### src/rtl/eth_tx_arb.sv
// Round-robin scheduler sharing one eth_tx2 transmitter and its banked frame BRAM
// between NREQ producers; returns a per-requester done or err pulse for each grant.
module eth_tx_arb #(
  parameter int NREQ          = 2,
  parameter int START_TIMEOUT = 16,
  parameter int BW            = 1
) (
  input  logic            clk_i,
  input  logic            rst_ni,
  input  logic            clk_stb_i,
  input  logic [NREQ-1:0] req_i,
  output logic [NREQ-1:0] grant_o,
  output logic [NREQ-1:0] done_o,
  output logic [NREQ-1:0] err_o,
  output logic            tx_start_o,
  input  logic            tx_busy_i,
  output logic [BW-1:0]   bank_sel_o,
  output logic [15:0]     frames_sent_o
);

  localparam int TW = $clog2(START_TIMEOUT + 1);

  typedef enum logic [1:0] {
    IDLE    = 2'd0,
    START   = 2'd1,
    SENDING = 2'd2
  } state_e;

  state_e          state_q;
  logic [NREQ-1:0] grant_q;
  logic [NREQ-1:0] done_q;
  logic [NREQ-1:0] err_q;
  logic            tx_start_q;
  logic [BW-1:0]   bank_sel_q;
  logic [BW-1:0]   ptr_q;
  logic [TW-1:0]   cnt_q;
  logic [15:0]     frames_q;

  logic [BW:0]     cand_s;
  logic [BW-1:0]   sel_idx_s;
  logic            sel_vld_s;
  logic [BW-1:0]   ptr_d;
  logic [TW-1:0]   cnt_d;
  logic [15:0]     frames_d;

  // Scan from the highest offset down so the candidate closest to ptr_q is the last one kept.
  always_comb begin
    sel_vld_s = 1'b0;
    sel_idx_s = '0;
    cand_s    = '0;
    for (int k = NREQ - 1; k >= 0; k--) begin
      cand_s    = {1'b0, ptr_q} + (BW+1)'(k);
      cand_s    = (cand_s >= (BW+1)'(NREQ)) ? cand_s - (BW+1)'(NREQ) : cand_s;
      sel_vld_s = sel_vld_s | req_i[cand_s[BW-1:0]];
      sel_idx_s = req_i[cand_s[BW-1:0]] ? cand_s[BW-1:0] : sel_idx_s;
    end
  end

  // The owner's bank index doubles as its requester index, so the rotated pointer derives from it.
  assign ptr_d    = (bank_sel_q == BW'(NREQ - 1)) ? '0 : bank_sel_q + BW'(1);
  assign cnt_d    = cnt_q + TW'(1);
  assign frames_d = frames_q + 16'd1;

  // Arbitration FSM; every output is a register updated here.
  always_ff @(posedge clk_i or negedge rst_ni) begin
    if (!rst_ni) begin
      state_q    <= IDLE;
      grant_q    <= '0;
      done_q     <= '0;
      err_q      <= '0;
      tx_start_q <= 1'b0;
      bank_sel_q <= '0;
      ptr_q      <= '0;
      cnt_q      <= '0;
      frames_q   <= 16'd0;
    end else begin
      done_q <= '0;
      err_q  <= '0;
      case (state_q)
        IDLE: begin
          if (!tx_busy_i && sel_vld_s) begin
            grant_q    <= NREQ'(1) << sel_idx_s;
            bank_sel_q <= sel_idx_s;
            tx_start_q <= 1'b1;
            cnt_q      <= '0;
            state_q    <= START;
          end
        end
        START: begin
          if (tx_busy_i) begin
            tx_start_q <= 1'b0;
            state_q    <= SENDING;
          end else if (cnt_q == TW'(START_TIMEOUT)) begin
            err_q      <= grant_q;
            grant_q    <= '0;
            tx_start_q <= 1'b0;
            ptr_q      <= ptr_d;
            state_q    <= IDLE;
          end else if (clk_stb_i) begin
            cnt_q <= cnt_d;
          end
        end
        SENDING: begin
          tx_start_q <= 1'b0;
          if (!tx_busy_i) begin
            done_q   <= grant_q;
            grant_q  <= '0;
            frames_q <= frames_d;
            ptr_q    <= ptr_d;
            state_q  <= IDLE;
          end
        end
        default: begin
          grant_q    <= '0;
          tx_start_q <= 1'b0;
          state_q    <= IDLE;
        end
      endcase
    end
  end

  assign grant_o       = grant_q;
  assign done_o        = done_q;
  assign err_o         = err_q;
  assign tx_start_o    = tx_start_q;
  assign bank_sel_o    = bank_sel_q;
  assign frames_sent_o = frames_q;

endmodule

### config.mk
export PLATFORM = ihp-sg13g2
export DESIGN_NAME = eth_tx_arb
export DESIGN_NICKNAME = d
export VERILOG_FILES = /design/src/rtl/eth_tx_arb.sv
export SDC_FILE = /design/constraint.sdc
export NUM_CORES = 1
export LEC_CHECK = 0
export ABC_AREA = 1
export CAP_MARGIN = 5
export CELL_PAD_IN_SITES_DETAIL_PLACEMENT = 1
export CELL_PAD_IN_SITES_GLOBAL_PLACEMENT = 2
export CORE_MARGIN = 22
export CORE_UTILIZATION = 36
export CTS_BUF_LIST = sg13g2_buf_8 sg13g2_buf_16
export CTS_CLUSTER_DIAMETER = 100
export CTS_CLUSTER_SIZE = 4
export DETAILED_ROUTE_END_ITERATION = 10
export DONT_BUFFER_PORTS = 1
export PLACE_DENSITY_LB_ADDON = 0.2
export SLEW_MARGIN = 10
export SYNTH_ARGS = -nofsm -noshare
export SYNTH_HDL_FRONTEND = slang
export SYNTH_SLANG_ARGS = --single-unit
### constraint.sdc
create_clock -name clk_i -period 2.2 [get_ports clk_i]
set_input_delay 0.11 -clock clk_i [delete_from_list [all_inputs] [get_ports clk_i]]
set_output_delay 0.11 -clock clk_i [all_outputs]
set_load 0.01 [all_outputs]
### After elaboration in Yosys (flattened, before gate mapping)

Index checks and enable logic that the tools add are counted.

| storage, ports and cells | value |
|---|---|
| register bits | 32 |
| output and inout port bits | 24 |
| input port bits | 6 |
| logic and storage cells | 79 |

| operators by class | value |
|---|---|
| eq/ne operators | 10 |
| multiplexer cells | 35 |
| shift operators | 1 |
| reduce and logical (&&, ||, !) cells | 12 |
| $lt $le $gt $ge | 4 |
| add/subtract/negate cells | 6 |
| bitwise logic cells | 2 |

Operators by type and width:

| cell | count |
|---|---|
| 2-bit 2-to-1 mux | 11 |
| 5-bit 2-to-1 mux | 4 |
| 16-bit by 1-bit adder with 16-bit output (second input constant) | 1 |
| 1-bit 2-to-1 mux | 15 |
| 2-bit != test (second input constant) | 6 |
| 2-bit case mux with 3 select lines | 2 |
| 5-bit case mux with 2 select lines | 1 |
| 4-bit AND reduction | 2 |
| 2-bit AND reduction | 3 |
| 5-bit by 1-bit adder with 5-bit output (second input constant) | 1 |
| 5-bit equality test (second input constant) | 1 |
| 5-bit AND reduction | 1 |
| 1-bit by 2-bit < comparator with 1-bit output (second input constant) | 2 |
| 1-bit case mux with 2 select lines | 2 |
| 2-bit nonzero test | 2 |
| 3-bit != test (second input constant) | 1 |
| 3-bit AND reduction | 1 |
| 1-bit by 1-bit adder with 2-bit output (second input constant) | 1 |
| 2-bit by 1-bit equality test with 1-bit output (second input constant) | 1 |
| 2-bit equality test (second input constant) | 1 |
| 1-bit by 2-bit >= comparator with 1-bit output (second input constant) | 1 |
| 2-bit >= comparator (second input constant) | 1 |
| 2-bit logical NOT | 1 |
| 1-bit by 1-bit << shifter with 2-bit output (first input constant) | 1 |
| other kinds (6) | 7 |

### Logic depth before layout (Yosys ltp)

| depth | value |
|---|---|
| depth in word-level cells | 10 |
| mapped depth | 11 |
| mapped depth without buffers | 11 |

### Worst setup path after synthesis

No wires, ideal clock.

| timing path | value |
|---|---|
| path type | reg-to-reg |
| start | register state_q[0] |
| end | register frames_q[15] (netlist: frames_sent_o[15]) |
| path buffers | 0 |
| setup time | 0.123 ns |
| data required time | 2.077 ns |
| data arrival time | 1.188 ns |
| stages on the path, launching flop included | 10 |
| setup slack | 0.889 ns |
| period minus slack after synthesis | 1.311 ns |
| cell sequence | dfrbpq_1 -> inv_4 -> nand2_2 -> nor2_2 -> nand4_1 -> nor3_2 -> nand3_1 -> nor3_2 -> nand3_1 -> xnor2_1 |

| on the way | value |
|---|---|
| cells in the longest elaborated chain, start to end | 2 |

Ends and longest elaborated chain:

| item | line | text |
|---|---|---|
| from (decl) | 29 | `state_e state_q;` |
| from (signal assigned) | 67 | `state_q <= IDLE;` |
| from (signal assigned) | 86 | `state_q <= START;` |
| from (signal assigned) | 92 | `state_q <= SENDING;` |
| 2-bit equality test | 79 | `case (state_q)` |
| 2-bit AND reduction (no source line) | -- |  |
| to (signal assigned) | 108 | `frames_q <= frames_d;` |
| to (decl) | 37 | `logic [15:0] frames_q;` |

Every way passes these cells.
A chain may end at the register's enable or synchronous reset.

### Worst setup path after layout

Same ends and word-level chain as after synthesis.

==> run summary <==
outcome: completed
Max Fanout on Critical Path: 8
vias per cell: 6.060
Die H: 128.2 µm
Net Sw Frac: 19.67%
register area share after synthesis: 61.49%
clk_skew: 0.001620 ns
count of hold-fix buffers inserted at cts: 0
Area growth syn-to-layout: 8.328%
CP Data Required Time: 2.25 ns
vias in the first global route: 987
RSZ-0062 raised after global routing: false
Longest Clk Path Bufs: 2
Total Power: 1.586 mW
post-CTS setup repair buffer count: 0
Congestion Overflow GR: 0
Die W: 128.2 µm
setup TNS: 0 ns
TritonCTS clock tree: done
Die Area: 16420 µm²
total CTS buffers: 9
switching pwr: 0.3119 mW
HPWL after DPL: 3109 µm
YS warnings: 1
PortBufs: 0
worst hold path class: in -> reg
most common cell after layout, fill and taps aside: dfrbpq_1
Clk pwr share: 28.7%
Resized Gates After CTS: 0
fillers: 475
DR pass1 iterations: 4
Internal: 1.274 mW
Rows: 22
syn_nets: 147
IO Count: 30
area of the mapped netlist: 2549 µm²
FMAX: 661.0 MHz
hold path depth: 1
GRT Total Usage: 3.953%
share of layout cells above drive strength 1: 10.67%
final hold violations: 0
count of final max-slew check failures: 0
via count: 909
Clock transition at path regs: 0.02 ns
initial cell density of the core: 36.49%
minimum clock period: 1.513 ns
total wire length: 4176 µm
PD cells: 574.3 nW/µm²
Post-Syn Instances: 141
Max Cap Viol: 0
Initial DRC Count: 24
Root Driver: buf_8
residual DRC count: 0
CP arrival: 1.56 ns
RD Place Congestion: 0.4962
R2R cell count: 9
crit share post-route: 68.77%
initial antenna violation count: 0
largest net degree at the start of global routing: 33
Slew HR: 91.51%
Core Area: 6985 µm²
part of the power in registers: 63.0%
count of final setup violators: 0
Comb pwr share: 8.3%
WL per Instance: 27.84 µm
CTS H-tree lvls: 3
leakage power: 263.4 nW
antenna cell count: 0
Avg Cell Area, Syn: 18.08 µm²
Peak VDD IR: 0.001964 V
Final ANT Viol Nets: 0
Startpoint Class: register
element type at the critical path end: register
Yosys reg bits: 32
NumNets Final: 158
max-fanout violation count: 0
CP Class: reg -> reg
Sink Count: 32
Tapcells: 0
most frequent cells in the layout: dfrbpq_1, inv_1, nand2_1
Synth cell types: 20
first-pass GRT wire length: 6624 µm
Slew @ Worst Pin: 0.2128 ns
worst-skew pair later-pin latency: 0.17 ns
[through the flow]
step | std cells | setup WS (ns) | hold slack [ns] | utilization, % | instance area, µm²
finish | 150 | 0.6871 | 0.03207 | 39.53 | 2762
global route | 150 | 0.4433 | 0.03715 | 39.53 | 2762
CTS | 150 | 0.6610 | 0.02608 | 39.53 | 2762
detailed placement | 141 | 0.6735 | 0.2067 | 36.49 | 2549
global placement | 141 | 0.7273 | 0.2082 | 36.49 | 2549
floorplan | 141 | 0.8888 | 0.1916 | - | 2549
[routing by layer]
layer	track usage [%]	up-vias	wire length, µm
Metal3	6.087	0	1910
Metal2	10.27	413	2265
Metal5	0	-	0
Metal1	-	496	-
Metal4	0	0	0
[power by group through the flow]
stage                     Clock [mW]  Sequential (mW)  Combinational (mW)
after floorplan                    0            0.983               0.107
final                          0.456            0.999               0.131
after global placement             0             1.01               0.129
after CTS                      0.468             1.01               0.134
after global routing           0.489             1.01               0.152
after detailed placement           0             1.01               0.132
[logic make-up after synthesis]
group	after synthesis	synth area share [%]
simple gates	57	20.07
compound gates	14	5.125
xor+xnor	14	7.972
flops	32	61.49
buf+inv	24	5.338
[critical path, cell delays in order (launching register included)]
cell and delay, ns:
dfrbpq_1 0.20, inv_4 0.03, nand2_2 0.05, nor2_2 0.15
nand4_1 0.25, nor3_2 0.18, nand3_1 0.18, nor3_2 0.12
nand3_1 0.11, xnor2_1 0.11
[synth_stat cells, drive strengths merged]
cell type	instances	share of area, %
dfrbpq	32	61
inv	24	5.3
nand2	17	5.0
nor2	13	3.8
xnor2	11	6.3
nor3	9	4.3
nand3	7	2.5
o21ai	7	2.5
a21oi	6	2.1
nand2b	3	1.1
nand4	3	1.3
nor2b	3	1.1
xor2	3	1.7
a21o	1	0.50
and3	1	0.50
nand3b	1	0.50
[final cells by class]
class / count / area, µm² / share of cell area, %
Sequential cell: 32 / 1568 / 56.77
Multi-Input combinational cell: 85 / 845.5 / 30.62
Clock buffer: 9 / 212.3 / 7.687
Inverter: 24 / 136.1 / 4.928
[final timing paths]
path / start / to / slack, ns
setup reg to reg: state_q[0] / frames_sent_o[15] / 0.69
max in group asynchronous: rst_ni / state_q[1] / 2.12
hold / removal: tx_busy_i / state_q[0] / 0.03
setup / recovery: state_q[0] / frames_sent_o[15] / 0.69
min in group asynchronous: rst_ni / cnt_q[1] / 0.04
hold reg to reg: cnt_q[1] / cnt_q[1] / 0.31
[sequential cells by signal, summed over array words and instances (netlist names)]
register / flops
bank_sel_o: 1
cnt_q: 5
done_o: 2
err_o: 2
frames_sent_o: 16
grant_o: 2
ptr_q: 1
state_q: 2
tx_start_o: 1
Power figures use the tool's default switching activity.
